**config.mk**
```make
export PLATFORM = ihp-sg13g2
export DESIGN_NAME = seq_shifter
export DESIGN_NICKNAME = d
export VERILOG_FILES = /design/src/rtl/shifter_pkg.sv /design/src/rtl/shift_step.sv /design/src/rtl/seq_shifter.sv
export SDC_FILE = /design/constraint.sdc
export NUM_CORES = 1
export LEC_CHECK = 0
export BUFFER_PORTS_ARGS = -buffer_cell sg13g2_buf_1
export CAP_MARGIN = 5
export CORE_ASPECT_RATIO = 1.4
export CORE_MARGIN = 22
export CORE_UTILIZATION = 38
export CTS_CLUSTER_SIZE = 4
export DETAILED_ROUTE_END_ITERATION = 6
export GPL_ROUTABILITY_DRIVEN = 0
export GPL_TIMING_DRIVEN = 0
export SLEW_MARGIN = 40
export SYNTH_ARGS = -nofsm -noshare
export SYNTH_HDL_FRONTEND = slang
export SYNTH_SLANG_ARGS = --single-unit
```
**constraint.sdc**
```tcl
create_clock -name clk -period 1.3 [get_ports clk]
set_input_delay 0.26 -clock clk [delete_from_list [all_inputs] [get_ports clk]]
set_output_delay 0.26 -clock clk [all_outputs]
set_load 0.01 [all_outputs]
```
**src/rtl/shifter_pkg.sv**
```systemverilog
// rtl/shifter_pkg.sv - shared mode/state types and per-cycle step sizing for seq_shifter
package shifter_pkg;

  typedef enum logic [2:0] {
    SH_PASS = 3'b000,
    SH_LSL  = 3'b001,
    SH_LSR  = 3'b010,
    SH_ASR  = 3'b011,
    SH_ROR  = 3'b100,
    SH_ROL  = 3'b101
  } shift_mode_e;

  typedef enum logic [1:0] {
    IDLE,
    SHIFT,
    DONE
  } seq_shifter_state_e;

  // Bits to shift this cycle: the smaller of what is left and the engine step.
  function automatic int unsigned step_amount(input int unsigned remaining,
                                              input int unsigned step);
    return (remaining < step) ? remaining : step;
  endfunction

endpackage

```
**src/rtl/shift_step.sv**
```systemverilog
// rtl/shift_step.sv - combinational single-step shifter; rotates only with SEQ_SHIFTER_ROTATE_EN
module shift_step
  import shifter_pkg::*;
#(
  parameter int WIDTH = 16,
  parameter int KW    = 4
) (
  input  logic [WIDTH-1:0] data,
  input  logic [KW-1:0]    k,
  input  logic [2:0]       mode,
  output logic [WIDTH-1:0] result,
  output logic             carry
);

  // One guard bit beside the operand catches the last bit shifted out.
  logic [WIDTH:0]        ext_l;
  logic [WIDTH:0]        ext_r;
  logic signed [WIDTH:0] ext_a;
`ifdef SEQ_SHIFTER_ROTATE_EN
  logic [KW:0]           back;
`endif

  always_comb begin
    result = data;
    carry  = 1'b0;
    ext_l  = {1'b0, data} << k;
    ext_r  = {data, 1'b0} >> k;
    ext_a  = $signed({data, 1'b0}) >>> k;
`ifdef SEQ_SHIFTER_ROTATE_EN
    back   = (KW+1)'(WIDTH) - {1'b0, k};
`endif
    case (mode)
      SH_LSL: begin
        result = ext_l[WIDTH-1:0];
        carry  = ext_l[WIDTH];
      end
      SH_LSR: begin
        result = ext_r[WIDTH:1];
        carry  = ext_r[0];
      end
      SH_ASR: begin
        result = ext_a[WIDTH:1];
        carry  = ext_a[0];
      end
`ifdef SEQ_SHIFTER_ROTATE_EN
      SH_ROR: begin
        result = (data >> k) | (data << back);
        carry  = result[WIDTH-1];
      end
      SH_ROL: begin
        result = (data << k) | (data >> back);
        carry  = result[0];
      end
`endif
      default: begin
        result = data;
        carry  = 1'b0;
      end
    endcase
  end

endmodule

```
**src/rtl/seq_shifter.sv**
```systemverilog
// rtl/seq_shifter.sv - iterative STEP-bits-per-cycle shifter; rotate modes with SEQ_SHIFTER_ROTATE_EN
module seq_shifter
  import shifter_pkg::*;
#(
  parameter int          WIDTH   = 16,
  parameter int unsigned STEP    = 1,
  parameter int          SHAMT_W = $clog2(WIDTH)
) (
  input  logic               clk,
  input  logic               reset,
  input  logic               in_valid,
  output logic               in_ready,
  input  logic [WIDTH-1:0]   in_data,
  input  logic [SHAMT_W-1:0] in_shamt,
  input  logic [2:0]         in_mode,
  output logic               out_valid,
  input  logic               out_ready,
  output logic [WIDTH-1:0]   out_data,
  output logic               out_carry,
  output logic               out_zero
);

  seq_shifter_state_e state;
  logic [SHAMT_W-1:0] rem_q;
  logic [2:0]         mode_q;
  logic [SHAMT_W-1:0] k;
  logic [WIDTH-1:0]   step_data;
  logic               step_carry;
  logic               shiftable;

  assign k        = SHAMT_W'(step_amount(32'(rem_q), STEP));
  assign out_zero = (out_data == '0);

  always_comb begin
    shiftable = 1'b0;
    case (in_mode)
      SH_LSL, SH_LSR, SH_ASR: shiftable = 1'b1;
`ifdef SEQ_SHIFTER_ROTATE_EN
      SH_ROR, SH_ROL:         shiftable = 1'b1;
`endif
      default:                shiftable = 1'b0;
    endcase
  end

  shift_step #(
    .WIDTH (WIDTH),
    .KW    (SHAMT_W)
  ) u_step (
    .data   (out_data),
    .k      (k),
    .mode   (mode_q),
    .result (step_data),
    .carry  (step_carry)
  );

  // out_data doubles as the working register while shifting; out_valid masks it.
  always_ff @(posedge clk or posedge reset) begin
    if (reset) begin
      state     <= IDLE;
      in_ready  <= 1'b1;
      out_valid <= 1'b0;
      out_data  <= '0;
      out_carry <= 1'b0;
      rem_q     <= '0;
      mode_q    <= SH_PASS;
    end else begin
      case (state)
        IDLE: begin
          if (in_valid) begin
            out_data  <= in_data;
            out_carry <= 1'b0;
            mode_q    <= in_mode;
            rem_q     <= in_shamt;
            in_ready  <= 1'b0;
            if (shiftable && in_shamt != '0) begin
              state <= SHIFT;
            end else begin
              state     <= DONE;
              out_valid <= 1'b1;
            end
          end
        end
        SHIFT: begin
          out_data  <= step_data;
          out_carry <= step_carry;
          rem_q     <= rem_q - k;
          if (rem_q == k) begin
            state     <= DONE;
            out_valid <= 1'b1;
          end
        end
        DONE: begin
          if (out_ready) begin
            state     <= IDLE;
            out_valid <= 1'b0;
            in_ready  <= 1'b1;
          end
        end
        default: begin
          state     <= IDLE;
          out_valid <= 1'b0;
          in_ready  <= 1'b1;
        end
      endcase
    end
  end

endmodule

```
# [Yosys cells after proc, flatten, opt, wreduce, memory -nomap -nowiden]
# Index checks and enable logic that the tools add are counted.
# Widths: inputs -> output; s select.
[totals] word_cells=61 reg_bits=28 output_inout_bits=20 input_bits=27
[op_classes] n_reduce_logical=12 n_addsub=1 n_eq_ne=14 order_cmp=1 bitwise_logic=1 n_mux=22 shift=3
[op_table] operator="$pmux 16 s3" n=1
[op_table] operator="$pmux 16 s2" n=1
[op_table] operator="$shl 16x4->17" n=1
[op_table] operator="$shr 17x4->17" n=1
[op_table] operator="$sshr 17x4->17" n=1
[op_table] operator="$logic_not 16->1" n=1
[op_table] operator="$mux 16" n=1
[op_table] operator="$eq 3x2->1 const B" n=4
[op_table] operator="$pmux 1 s3" n=3
[op_table] operator="$reduce_and 3->1" n=3
[op_table] operator="$mux 2" n=4
[op_table] operator="$mux 4" n=2
[op_table] operator="$ne 2x2->1 const B" n=4
[op_table] operator="$pmux 4 s2" n=1
[op_table] operator="$mux 1" n=7
[op_table] operator="$eq 3x1->1 const B" n=2
[op_table] operator="$pmux 2 s3" n=1
[op_table] operator="$eq 4x4->1" n=1
[op_table] operator="$lt 4x1->1 const B" n=1
[op_table] operator="$ne 4x1->1 const B" n=1
[op_table] operator="$reduce_and 2->1" n=2
[op_table] operator="$reduce_and 4->1" n=1
[op_table] operator="$reduce_bool 4->1" n=1
[op_table] operator="$sub 4x4->4" n=1
[op_table] operator="other kinds (8)" n=8

# [Depth between registers and ports, before layout]
# Gate-level depths: netlist of run 1.
[logic_depth] depth_word=7 ltp_mapped=6 mapped_depth_nobuf=4

# [By module]
# A second synthesis of run 1 with hierarchy kept.
[hier_totals] hier_cells=350 area_unflattened_um2=5812.4
[by_module_without_submodules] module="shift_step" n_inst=1 seq_area_each_um2=0.0 cells_per_inst=223 area_per_inst_um2=3150.9
[by_module_without_submodules] module="seq_shifter" n_inst=1 seq_area_each_um2=1371.7 cells_per_inst=127 area_per_inst_um2=2661.5

# [Least setup slack after synthesis of run 1]
# OpenSTA, ideal clock, no wires.
[synth_path] path_kind="in2reg" startpoint="input in_valid" endpoint="register out_data[0]" setup_time_ns=0.128 t_arrival_ns=0.848 n_path_buf=2 path_stages=6 setup_slack_ns=0.324 required_ns=1.172 cell_sequence="nor2b_1 -> a21oi_2 -> or3_1 -> buf_8 -> buf_16 -> a22oi_1"
[synth_between] elab_chain_cells=2
[synth_lines] element="start, declared" line_no="seq_shifter.sv:11" source="input logic in_valid,"
[synth_lines] element="$ne 2x2->1 (no line)"
[synth_lines] element="$reduce_and 3->1 (no line)"
[synth_lines] element="end signal, assigned" line_no="seq_shifter.sv:70" source="out_data <= in_data;"
[synth_lines] element="end signal, assigned" line_no="seq_shifter.sv:84" source="out_data <= step_data;"
[synth_lines] element="end, declared" line_no="seq_shifter.sv:18" source="output logic [WIDTH-1:0] out_data,"
# No other way between the ends.
# A chain may end at the register's enable or synchronous reset.

# [Worst setup path in the final report of run 1]
[layout_path] startpoint="register state[1]" endpoint="register out_data[13]"
[layout_between] elab_chain_cells=3 elab_cells_between_ends=7 cone_classes="eq/ne (3); mux (1); reduce/logical (3)"
[layout_lines] element="start, declared" line_no="seq_shifter.sv:23" source="seq_shifter_state_e state;"
[layout_lines] element="start signal, assigned" line_no="seq_shifter.sv:59" source="state <= IDLE;"
[layout_lines] element="start signal, assigned" line_no="seq_shifter.sv:76" source="state <= SHIFT;"
[layout_lines] element="start signal, assigned" line_no="seq_shifter.sv:78" source="state <= DONE;"
[layout_lines] element="$eq 2x1->1 / $logic_not 2->1 (equally long branches)" line_no="seq_shifter.sv:67" source="case (state)"
[layout_lines] element="$ne 4x1->1 (no line), or another cell as far along"
[layout_lines] element="$reduce_and 3->1 (no line)"
# Several ways; a longest one is shown, not always the timed one.

==> results of run 1 <==
-- flip-flops by register name (all words and copies together) (netlist names) --
name / count
out_carry: 1
out_valid: 1
in_ready: 1
out_data: 16
state: 2
rem_q: 4
mode_q: 3
-- Yosys cell counts, types with 4 or more instances --
| cell type | n |
|---|---|
| sg13g2_dfrbpq_1 | 28 |
| sg13g2_o21ai_1 | 26 |
| sg13g2_inv_1 | 23 |
| sg13g2_a22oi_1 | 19 |
| sg13g2_mux2_1 | 18 |
| sg13g2_nand2b_1 | 14 |
| sg13g2_nor3_1 | 8 |
| sg13g2_nor2_1 | 7 |
| sg13g2_nor4_1 | 7 |
| sg13g2_nor2b_1 | 4 |
-- stage by stage --
| step | hold WS (ps) | total power [uW] | std cells | instance area, sq um |
|---|---|---|---|---|
| final | 264 | 4040 | 255 | 3620 |
| after global routing | 254 | 4280 | 255 | 3620 |
| after CTS | 260 | 4040 | 254 | 3600 |
| after detailed placement | 300 | 3700 | 247 | 3510 |
| after global placement | 299 | 3620 | 235 | 3420 |
| after floorplan | 302 | 3180 | 189 | 3090 |
-- worst min path at each step --
stage,startpoint,to,slack (ps),cells past startpoint
after floorplan,rem_q[3]$_DFFE_PP0P_,rem_q[3]$_DFFE_PP0P_,300,2
after global placement,out_valid$_DFFE_PP0P_,out_valid$_DFFE_PP0P_,300,1
after detailed placement,in_ready$_DFFE_PP1P_,in_ready$_DFFE_PP1P_,300,2
after CTS,in_mode[0],mode_q[0]$_DFFE_PP0P_,260,2
after global routing,in_mode[0],mode_q[0]$_DFFE_PP0P_,250,2
final,in_mode[0],mode_q[0]$_DFFE_PP0P_,260,2
-- logic make-up (layout without fill, tap and decap cells) --
| group | after synthesis | after routing | synth area share [%] |
|---|---|---|---|
| flip-flops | 28 | 28 | 44.4 |
| AND/OR/NAND/NOR | 58 | 58 | 18.3 |
| multiplexers | 18 | 18 | 10.6 |
| AO/OA/AOI/OAI | 53 | 53 | 17.5 |
| buffers and inverters | 32 | 98 | 9.16 |
-- layout make-up --
cell class | instances | area, sq um | area share [%]
multi-input combinational | 129 | 1440 | 39.7
sequential | 28 | 1370 | 37.9
timing repair buffer | 61 | 448 | 12.4
buffer | 9 | 163 | 4.52
inverter | 23 | 125 | 3.46
clock buffer | 5 | 72.6 | 2.01
-- critical path: cells and delay by family (launching register included) --
family | cells | cell delay (ps)
buf+inv | 4 | 610
compound gates | 1 | 90
simple gates | 1 | 160
flops | 1 | 210
-- layer usage --
metal | wire [microns] | global-route usage, % | up-vias
Metal1 | - | - | 828
Metal2 | 3810 | 14.7 | 733
Metal3 | 2910 | 7.65 | 50
Metal4 | 195 | 0 | 6
Metal5 | 21 | 0 | -
-- what timing repair did --
action	in CTS	in global routing
endpoints found under the setup margin	10	11
gates resized for setup	1	3
pin swaps	1	0
setup buffers	2	1
-- report_power, final --
part	total (uW)	switching [uW]	internal, uW
logic	1690	825	862
registers	2030	312	1720
clock network	321	179	143
total	4040	1320	2720
==> tab_implementation.tex, run 1 <==
\begin{tabular}{lr}
\hline
Metric & Value \\
\hline
\multicolumn{2}{l}{\textbf{STA}} \\
Slew of the pin with the lowest slew margin & 250 ps \\
Slew HR & 90.0\% \\
Final Hold Violating Endpoints & 0 \\
Final Critical Period & 1210 ps \\
Ratio of final minimum period to clock period & 92.7\% \\
PnR worst setup slack & 95.0 ps \\
Final Max Slew Viols & 0 \\
Worst-case clock skew & 5.60 ps \\
RSZ-0062 raised after global routing & no \\
TNS Setup & 0 ps \\
Fmax & 830 MHz \\
Max-fanout violation count & 0 \\
Final Setup Violations & 0 \\
\multicolumn{2}{l}{\textbf{Global routing}} \\
First-pass GRT wire length & 10,500 microns \\
Largest net degree at the start of global routing & 9 \\
Global-route total usage across every layer & 5.34\% \\
Global-route congestion overflow total & 0 \\
Number of global-route vias before repair & 1,642 \\
Antenna violations before repair & 0 \\
\multicolumn{2}{l}{\textbf{Worst setup path}} \\
Worst reg2reg startpoint & state[1]\$\_DFFE\_PP0P\_ \\
Worst path required time & 1360 ps \\
Slack of the worst reg-to-reg path & 90 ps \\
Peak per-stage delay on the critical path & 210 ps \\
R2r endpoint & out\_data[13]\$\_DFFE\_PP0P\_ \\
Arrival time of data at the critical path endpoint & 1270 ps \\
Max stage delay cell, worst path & sg13g2\_dfrbpq\_1 \\
Type of destination of the critical path & flop \\
FF-to-FF path depth & 6 \\
Worst-path fanout max & 8 \\
Setup crit end & out\_data[13]\$\_DFFE\_PP0P\_ \\
Most Frequent Cell on Critical Path & sg13g2\_buf\_1 \\
Worst-path cell chain & buf\_2, buf\_1, nor2\_2, buf\_1, buf\_1, a22oi\_1 \\
Launch point of the critical path & state[1]\$\_DFFE\_PP0P\_ \\
Crit path launch type & flop \\
Critical path class & reg -> reg \\
\multicolumn{2}{l}{\textbf{CTS}} \\
Clock buffers created by TritonCTS & 5 \\
Clock-pin slew of the registers on the worst-case setup and hold paths & 50 ps \\
Root Buffer Master & sg13g2\_buf\_4 \\
Clock tree from TritonCTS & built \\
Clock Sinks & 28 \\
Clock latency reported for the late side of the worst-skew pair & 200 ps \\
Number of buffers added to fix hold violations after cts & 0 \\
Buffer depth of the longest clock path & 2 \\
H-tree levels & 2 \\
\multicolumn{2}{l}{\textbf{Layout}} \\
Fillers & 508 \\
Layout-stage area growth over the synthesis result & 17.0\% \\
Most common cell after layout, fill and taps aside & sg13g2\_buf\_1 \\
Fin util & 45.0\% \\
Share of layout cells above drive strength 1 & 8.63\% \\
Most used cells in the layout excluding fill and tap cells & sg13g2\_buf\_1, sg13g2\_dfrbpq\_1, sg13g2\_o21ai\_1, sg13g2\_inv\_1, sg13g2\_a22oi\_1 \\
Final-stage net count & 284 \\
Antenna diodes & 0 \\
\multicolumn{2}{l}{\textbf{Drt}} \\
Detailed-router iteration count before antenna repair & 5 \\
Violation count after the first detailed-route iteration & 125 \\
Sum of routed wire length over all layers & 6940 microns \\
Remaining antenna violation count & 0 \\
Via-to-Cell Ratio & 6.34 \\
Number of design rule violations left after detail routing & 0 \\
Routed WL per cell & 27.2 microns \\
Via count & 1,617 \\
\multicolumn{2}{l}{\textbf{Die}} \\
Core Region & 8030 sq um \\
Die ar. & 18,100 sq um \\
Die width & 120 microns \\
Starting Density & 38.5\% \\
Die Span Y & 151 microns \\
Well-tap cell count & 0 \\
I/O pin count & 47 \\
Number of placement rows & 28 \\
\multicolumn{2}{l}{\textbf{Place}} \\
Total half-perimeter wirelength after legalization and detailed placement & 5560 microns \\
Post-Place Worst Slack & -56.3 ps \\
Count of buffers inserted at the top-level ports & 46 \\
\multicolumn{2}{l}{\textbf{Power}} \\
Total power divided by cell area & 1120 nW/um\^{}2 \\
Standby leakage power & 0.292 uW \\
Max VDD drop & 11.2 mV \\
\multicolumn{2}{l}{\textbf{Synth}} \\
Netlist Area Pre-Place & 3090 sq um \\
Avg Inst Size Synth & 16.3 sq um \\
Count of unique library cells instantiated by Yosys & 29 \\
Library cell occupying the most area in the post-synthesis netlist & sg13g2\_dfrbpq\_1 \\
Number of synthesized register bits & 28 \\
Most used DFF post-synth & sg13g2\_dfrbpq\_1 \\
Cell types with the largest area share after synthesis & sg13g2\_dfrbpq\_1, sg13g2\_mux2\_1, sg13g2\_o21ai\_1, sg13g2\_a22oi\_1, sg13g2\_nand2b\_1 \\
Post-Syn Nets & 216 \\
Area share of the leading cell type in the synthesized netlist & 44.4\% \\
Portion of the post-synthesis area used by sequential elements & 44.4\% \\
Total number of yosys warnings & 1 \\
Gate count of the mapped netlist & 189 \\
\multicolumn{2}{l}{\textbf{Run}} \\
Max Cap Viol & 0 \\
\multicolumn{2}{l}{\textbf{Status}} \\
Outcome & completed \\
\multicolumn{2}{l}{\textbf{Worst hold path}} \\
Worst Hold Class & in -> reg \\
\hline
\end{tabular}
Power figures use the tool's default switching activity.
==> run 2, diff against run 1 <==
ABC_AREA = 1   (was default)
REMOVE_ABC_BUFFERS = 1   (was default)
==> tab_implementation.tex, run 2 <==
\begin{tabular}{lr}
\hline
Metric & Value \\
\hline
\multicolumn{2}{l}{\textbf{CTS}} \\
Clock-pin slew of the registers on the worst-case setup and hold paths & 50 ps (about the same) \\
Root Buffer Master & sg13g2\_buf\_4 \\
H-tree levels & 2 (unchanged) \\
Clock tree from TritonCTS & built \\
Clock Sinks & 28 (unchanged) \\
Clock latency reported for the late side of the worst-skew pair & 200 ps (about the same) \\
Clock buffers created by TritonCTS & 5 (unchanged) \\
Buffer depth of the longest clock path & 2 (unchanged) \\
Number of buffers added to fix hold violations after cts & 0 (unchanged) \\
\multicolumn{2}{l}{\textbf{Synth}} \\
Share of synthesized area spent on multiplexers & 0.519\% (-10 points) \\
Post-synthesis share of cell area spent on xor and xnor gates & 0\% (unchanged) \\
Area share of the leading cell type in the synthesized netlist & 39.3\% (-5.1 points) \\
Cell types with the largest area share after synthesis & sg13g2\_dfrbpq\_1, sg13g2\_nand2\_1, sg13g2\_nand3\_1, sg13g2\_nor2\_1, sg13g2\_nor2b\_1 \\
Portion of the post-synthesis area used by sequential elements & 39.3\% (-5.1 points) \\
Most numerous cell types in the synthesized netlist & sg13g2\_nand2\_1, sg13g2\_nand3\_1, sg13g2\_inv\_1 \\
Share of synthesized cell area in and, or, nand and nor gates & 41.4\% (+23 points) \\
Complex-gate fraction of the synthesized area & 9.92\% (-7.6 points) \\
Avg Inst Size Synth & 12.3 sq um (-25\%) \\
Number of synthesized register bits & 28 (unchanged) \\
Library cell occupying the most area in the post-synthesis netlist & sg13g2\_dfrbpq\_1 \\
Count of unique library cells instantiated by Yosys & 25 (-14\%) \\
Most used DFF post-synth & sg13g2\_dfrbpq\_1 \\
Total number of yosys warnings & 1 (unchanged) \\
Combinational family with the most area after synthesis & simple AND/OR/NAND/NOR gates \\
Netlist Area Pre-Place & 3490 sq um (+13\%) \\
Most instantiated library cell after synthesis & sg13g2\_nand2\_1 \\
Gate count of the mapped netlist & 284 (+50\%) \\
\multicolumn{2}{l}{\textbf{Die}} \\
Starting Density & 39.5\% (+1.0 points) \\
Die Span Y & 157 microns (+4.5\%) \\
Die ar. & 19,700 sq um (+8.7\%) \\
Well-tap cell count & 0 (unchanged) \\
Die width & 125 microns (+4.0\%) \\
I/O pin count & 47 (unchanged) \\
Number of placement rows & 29 (+3.6\%) \\
Core Region & 8840 sq um (+10\%) \\
\multicolumn{2}{l}{\textbf{Global routing}} \\
Largest net degree at the start of global routing & 9 (unchanged) \\
Global-route congestion overflow total & 0 (unchanged) \\
Number of global-route vias before repair & 1,993 (+21\%) \\
First-pass GRT wire length & 12,800 microns (+22\%) \\
Antenna violations before repair & 0 (unchanged) \\
Global-route total usage across every layer & 5.94\% (+0.60 points) \\
\multicolumn{2}{l}{\textbf{Drt}} \\
Number of design rule violations left after detail routing & 0 (unchanged) \\
Routed WL per cell & 23.1 microns (-15\%) \\
Remaining antenna violation count & 0 (unchanged) \\
Sum of routed wire length over all layers & 8140 microns (+17\%) \\
Via-to-Cell Ratio & 5.65 (-11\%) \\
Detailed-router iteration count before antenna repair & 5 (unchanged) \\
Via count & 1,989 (+23\%) \\
Violation count after the first detailed-route iteration & 100 (-20\%) \\
\multicolumn{2}{l}{\textbf{STA}} \\
TNS Setup & 0 ps (unchanged) \\
Final Max Slew Viols & 0 (unchanged) \\
RSZ-0062 raised after global routing & yes \\
Max-fanout violation count & 0 (unchanged) \\
Final Critical Period & 1240 ps (+36.5 ps) \\
Worst-case clock skew & 9.22 ps (+3.62 ps) \\
Ratio of final minimum period to clock period & 95.5\% (+2.8 points) \\
Final Setup Violations & 0 (unchanged) \\
Slew of the pin with the lowest slew margin & 304 ps (+53.9 ps) \\
Fmax & 805 MHz (-2.9\%) \\
Slew HR & 87.9\% (-2.2 points) \\
Final Hold Violating Endpoints & 0 (unchanged) \\
\multicolumn{2}{l}{\textbf{Worst setup path}} \\
Worst-path fanout max & 8 (unchanged) \\
Type of destination of the critical path & flop \\
Crit path launch type & flop \\
FF-to-FF path depth & 11 (+5) \\
Arrival time of data at the critical path endpoint & 1330 ps (+60 ps) \\
Worst path required time & 1390 ps (+30 ps) \\
Critical path class & reg -> reg \\
\multicolumn{2}{l}{\textbf{Layout}} \\
Registers with the most flip-flops & out\_data x16, rem\_q x4, mode\_q x3 \\
Register name with the most flops & out\_data \\
Sequential cell area & 1370 sq um (+0.13\%) \\
Most common cell after layout, fill and taps aside & sg13g2\_nand2\_1 \\
Cell Count, Final, Fillers Out & 352 (+38\%) \\
Antenna diodes & 0 (unchanged) \\
Layout-stage area growth over the synthesis result & 18.1\% \\
Max FFs per register & 16 (unchanged) \\
Multi-input logic area & 1810 sq um (+26\%) \\
Most used cells in the layout excluding fill and tap cells & sg13g2\_nand2\_1, sg13g2\_buf\_1, sg13g2\_nand3\_1, sg13g2\_inv\_1, sg13g2\_dfrbpq\_1 \\
Final-stage net count & 381 (+34\%) \\
Fillers & 595 (+17\%) \\
Share of layout cells above drive strength 1 & 11.4\% (+2.7 points) \\
\multicolumn{2}{l}{\textbf{Place}} \\
Cell count after placement & 344 (+39\%) \\
Total half-perimeter wirelength after legalization and detailed placement & 6500 microns (+17\%) \\
Count of buffers inserted at the top-level ports & 46 (unchanged) \\
\multicolumn{2}{l}{\textbf{Status}} \\
Outcome & completed \\
\multicolumn{2}{l}{\textbf{Run}} \\
Max Cap Viol & 0 (unchanged) \\
\multicolumn{2}{l}{\textbf{Power}} \\
Max VDD drop & 8.24 mV (-27\%) \\
Total power divided by cell area & 1020 nW/um\^{}2 (-8.6\%) \\
Standby leakage power & 0.304 uW (+4.1\%) \\
\multicolumn{2}{l}{\textbf{Worst hold path}} \\
Worst hold path stage count & 3 (+1) \\
Worst Hold Class & in -> reg \\
\hline
\end{tabular}
==> run 2: cell count changes in the layout (fill, tap and decap cells not counted), sizes merged, moves of 12 or more <==
| cell | delta |
|---|---|
| o21ai | -13 |
| nor2 | +23 |
| a22oi | -18 |
| mux2 | -17 |
| nand2 | +69 |
| a21oi | +16 |
| nor2b | +15 |
| nand3 | +33 |
| inv | +12 |
==> run 2: repair_timing <==
| action | in CTS | in global routing |
|---|---|---|
| endpoints found under the setup margin | 21 | 13 |
| resized for setup | 20 | 10 |
| pin swaps | 3 | 2 |
| setup buffers | 4 | 1 |
==> run 2: cells by family (layout without fill, tap and decap cells) <==
group,Yosys count,after routing
mux,1,1
flops,28,28
buf+inv,46,114
simple gates,175,175
compound gates,34,34
==> run 2: metrics by stage <==
| step | util [%] | cell area, sq um | power [uW] | hold slack (ps) | worst slack (ps) |
|---|---|---|---|---|---|
| 6_report | 46.7 | 4120 | 4210 | 238 | 58.5 |
| 5_1_grt | 46.7 | 4120 | 4510 | 235 | -2.92 |
| 4_1_cts | 46.1 | 4080 | 4170 | 233 | 24.0 |
| 3_5_place_dp | 44.1 | 3900 | 3730 | 290 | -604 |
| 3_3_place_gp | 42.1 | 3720 | 3570 | 277 | -678 |
| 2_1_floorplan | - | 3390 | 3080 | 268 | -134 |
==> run 2: area by class of cell <==
| class | instances | area share, % |
|---|---|---|
| Timing Repair Buffer | 74 | 16.0 |
| Sequential cell | 28 | 33.3 |
| Multi-Input combinational cell | 210 | 44.0 |
| Clock buffer | 5 | 1.76 |
| Inverter | 35 | 4.93 |
==> run 2: worst max-delay path: stages (launching register included) <==
cell,delay [ps]
sg13g2_dfrbpq_2,190
sg13g2_inv_2,60
sg13g2_nor2_2,90
sg13g2_buf_8,100
sg13g2_buf_4,110
sg13g2_inv_2,60
sg13g2_buf_8,90
sg13g2_buf_1,160
sg13g2_a21oi_1,110
sg13g2_nand2_1,70
sg13g2_nand3_1,40
sg13g2_o21ai_1,40
==> run 2: power by group <==
| part | switching (uW) | internal [uW] |
|---|---|---|
| Sequential | 287 | 1740 |
| Combinational | 1060 | 785 |
| Clock | 187 | 143 |
==> run 2: final timing paths <==
path / start / endpoint / slack (ps)
worst max-delay path: state[0]$_DFFE_PP0P_ / rem_q[1]$_DFFE_PP0P_ / 60
worst min register to register: in_ready$_DFFE_PP1P_ / in_ready$_DFFE_PP1P_ / 300
max in group asynchronous: reset / out_data[14]$_DFFE_PP0P_ / 600
min in group asynchronous: reset / out_data[1]$_DFFE_PP0P_ / 600
worst max register to register: state[0]$_DFFE_PP0P_ / rem_q[1]$_DFFE_PP0P_ / 60
worst min-delay path: in_shamt[3] / rem_q[3]$_DFFE_PP0P_ / 240
==> run 2: metal layers <==
layer	wire, microns	track usage [%]
Metal5	0	0
Metal3	3480	8.64
Metal4	288	0.197
Metal2	4370	16.0
==> run 3, diff against run 2 <==
CTS_BUF_LIST = sg13g2_buf_16   (was default)
==> tab_implementation.tex, run 3 (synthesis gave the netlist of run 2 again) <==
\begin{tabular}{lr}
\hline
Metric & Value \\
\hline
\multicolumn{2}{l}{\textbf{Status}} \\
Outcome & completed \\
\multicolumn{2}{l}{\textbf{Power}} \\
Standby leakage power & 0.299 uW (-1.8\%) \\
Max VDD drop & 8.84 mV (+7.3\%) \\
Total power divided by cell area & 1090 nW/um\^{}2 (+7.1\%) \\
\multicolumn{2}{l}{\textbf{CTS}} \\
Clock latency reported for the late side of the worst-skew pair & 140 ps (-60 ps) \\
Number of buffers added to fix hold violations after cts & 0 (unchanged) \\
Root Buffer Master & sg13g2\_buf\_16 \\
Buffer depth of the longest clock path & 2 (unchanged) \\
Clock-pin slew of the registers on the worst-case setup and hold paths & 20 ps (-30 ps) \\
Clock tree from TritonCTS & built \\
H-tree levels & 2 (unchanged) \\
Clock buffers created by TritonCTS & 5 (unchanged) \\
Clock Sinks & 28 (unchanged) \\
\multicolumn{2}{l}{\textbf{Die}} \\
Core Region & 8840 sq um (unchanged) \\
Number of placement rows & 29 (unchanged) \\
Well-tap cell count & 0 (unchanged) \\
Die width & 125 microns (unchanged) \\
Starting Density & 39.5\% (unchanged) \\
Die Span Y & 157 microns (unchanged) \\
Die ar. & 19,700 sq um (unchanged) \\
I/O pin count & 47 (unchanged) \\
\multicolumn{2}{l}{\textbf{Worst setup path}} \\
Worst reg2reg startpoint & state[0]\$\_DFFE\_PP0P\_ \\
Arrival time of data at the critical path endpoint & 1260 ps (-70 ps) \\
Slack of the worst reg-to-reg path & 60 ps (about the same) \\
Max stage delay cell, worst path & sg13g2\_dfrbpq\_2 \\
Worst-path fanout max & 8 (unchanged) \\
Critical path class & reg -> reg \\
Crit path launch type & flop \\
Peak per-stage delay on the critical path & 190 ps (about the same) \\
Worst-path cell chain & inv\_4, nor2\_2, buf\_8, buf\_4, inv\_2, buf\_8, buf\_4, nor2\_2, buf\_2, nand2b\_1, nand3\_1, nand2\_1 \\
Type of destination of the critical path & flop \\
R2r endpoint & out\_data[1]\$\_DFFE\_PP0P\_ \\
FF-to-FF path depth & 12 (+1) \\
Launch point of the critical path & state[0]\$\_DFFE\_PP0P\_ \\
Worst path required time & 1320 ps (-70 ps) \\
\multicolumn{2}{l}{\textbf{Global routing}} \\
Metal4 layer usage reported by global route & 0\% (-0.20 points) \\
Number of global-route vias before repair & 1,986 (-0.35\%) \\
Metal2 GRT Util & 16.0\% (+0.049 points) \\
GR Util Metal3 & 8.84\% (+0.20 points) \\
Global-route total usage across every layer & 5.97\% (+0.026 points) \\
Antenna violations before repair & 0 (unchanged) \\
Largest net degree at the start of global routing & 9 (unchanged) \\
Gr busiest metal & Metal2 \\
Global-route congestion overflow total & 0 (unchanged) \\
First-pass GRT wire length & 12,900 microns (+0.40\%) \\
\multicolumn{2}{l}{\textbf{Place}} \\
Count of buffers inserted at the top-level ports & 46 (unchanged) \\
Post-Place Worst Slack & -604 ps (unchanged) \\
Total half-perimeter wirelength after legalization and detailed placement & 6500 microns (unchanged) \\
\multicolumn{2}{l}{\textbf{Worst hold path}} \\
Worst hold path stage count & 2 (-1) \\
Worst Hold Class & reg -> reg \\
End of the worst hold path & in\_ready\$\_DFFE\_PP1P\_ \\
Startpoint of the tightest hold check path & in\_ready\$\_DFFE\_PP1P\_ \\
\multicolumn{2}{l}{\textbf{STA}} \\
Max-fanout violation count & 0 (unchanged) \\
Final Max Slew Viols & 0 (unchanged) \\
RSZ-0062 raised after global routing & no \\
TNS Setup & 0 ps (unchanged) \\
Ratio of final minimum period to clock period & 95.4\% (-0.14 points) \\
Slew HR & 87.8\% (about the same) \\
Fmax & 807 MHz (+0.14\%) \\
Worst-case clock skew & 1.61 ps (-7.60 ps) \\
Final Hold Violating Endpoints & 0 (unchanged) \\
PnR worst setup slack & 60.3 ps (+1.80 ps) \\
Final Setup Violations & 0 (unchanged) \\
Slew of the pin with the lowest slew margin & 305 ps (+0.944 ps) \\
Final Critical Period & 1240 ps (-1.80 ps) \\
\multicolumn{2}{l}{\textbf{Layout}} \\
Final-stage net count & 382 (+0.26\%) \\
Most used cells in the layout excluding fill and tap cells & sg13g2\_nand2\_1, sg13g2\_buf\_1, sg13g2\_nand3\_1, sg13g2\_inv\_1, sg13g2\_dfrbpq\_1 \\
Register name with the most flops & out\_data \\
Most common cell after layout, fill and taps aside & sg13g2\_nand2\_1 \\
Antenna diodes & 0 (unchanged) \\
Registers with the most flip-flops & out\_data x16, rem\_q x4, mode\_q x3 \\
Fin util & 48.6\% (+2.0 points) \\
Layout-stage area growth over the synthesis result & 23.1\% \\
Share of layout cells above drive strength 1 & 11.6\% (+0.25 points) \\
Max FFs per register & 16 (unchanged) \\
\multicolumn{2}{l}{\textbf{Drt}} \\
Remaining antenna violation count & 0 (unchanged) \\
Sum of routed wire length over all layers & 8160 microns (+0.20\%) \\
Via count & 1,986 (-0.15\%) \\
Routed WL per cell & 23.1 microns (about the same) \\
Number of design rule violations left after detail routing & 0 (unchanged) \\
Violation count after the first detailed-route iteration & 92 (-8.0\%) \\
Via-to-Cell Ratio & 5.63 (-0.43\%) \\
Detailed-router iteration count before antenna repair & 4 (-1) \\
\multicolumn{2}{l}{\textbf{Run}} \\
Max Cap Viol & 0 (unchanged) \\
\hline
\end{tabular}
## run 3: cell type report
cell class,count,area [sq um]
Fill cell,579,4540
Multi-Input combinational cell,210,1810
Sequential cell,28,1380
Timing Repair Buffer,75,677
Clock buffer,5,227
Inverter,35,207
## run 3: critical path, delay by kind of cell (launching register included)
| family | cells | cell delay (ps) |
|---|---|---|
| buffers and inverters | 7 | 610 |
| and+or+nand+nor | 5 | 320 |
| DFF | 1 | 190 |
## run 3: worst max-delay path by stage
stage	end	slack [ps]	cells past startpoint
detailed placement	out_data[1]$_DFFE_PP0P_	-600	14
global placement	out_data[1]$_DFFE_PP0P_	-680	7
finish	out_data[1]$_DFFE_PP0P_	60	12
global route	out_data[1]$_DFFE_PP0P_	6	12
floorplan	out_data[5]$_DFFE_PP0P_	-130	7
CTS	out_data[5]$_DFFE_PP0P_	30	9
## run 3: timing repair
action | in CTS | in global routing
setup buffers | 5 | 1
pin swaps | 4 | 2
resized for setup | 19 | 14
gates cloned | 0 | 0
endpoints found under the setup margin | 21 | 14
## run 3: stage by stage
stage                     hold WS, ps  total power [uW]  cells  instance area, sq um
after global placement            277              3570    319                  3720
after global routing              309              5020    353                  4300
after detailed placement          290              3730    344                  3900
after CTS                         297              4650    352                  4230
after floorplan                   268              3080    273                  3390
final                             291              4700    353                  4300
## run 3: metal layers
metal	routed length [microns]	share of wire (%)	vias up
Metal5	0	0	-
Metal4	427	5.2	0
Metal3	3440	42	58
Metal2	4300	53	851
Metal1	-	-	1077
## run 3: power by group
part           switching, uW  internal [uW]  total [uW]
registers                287           1760        2040
clock network            239            560         800
logic                   1060            792        1860
total                   1590           3110        4700
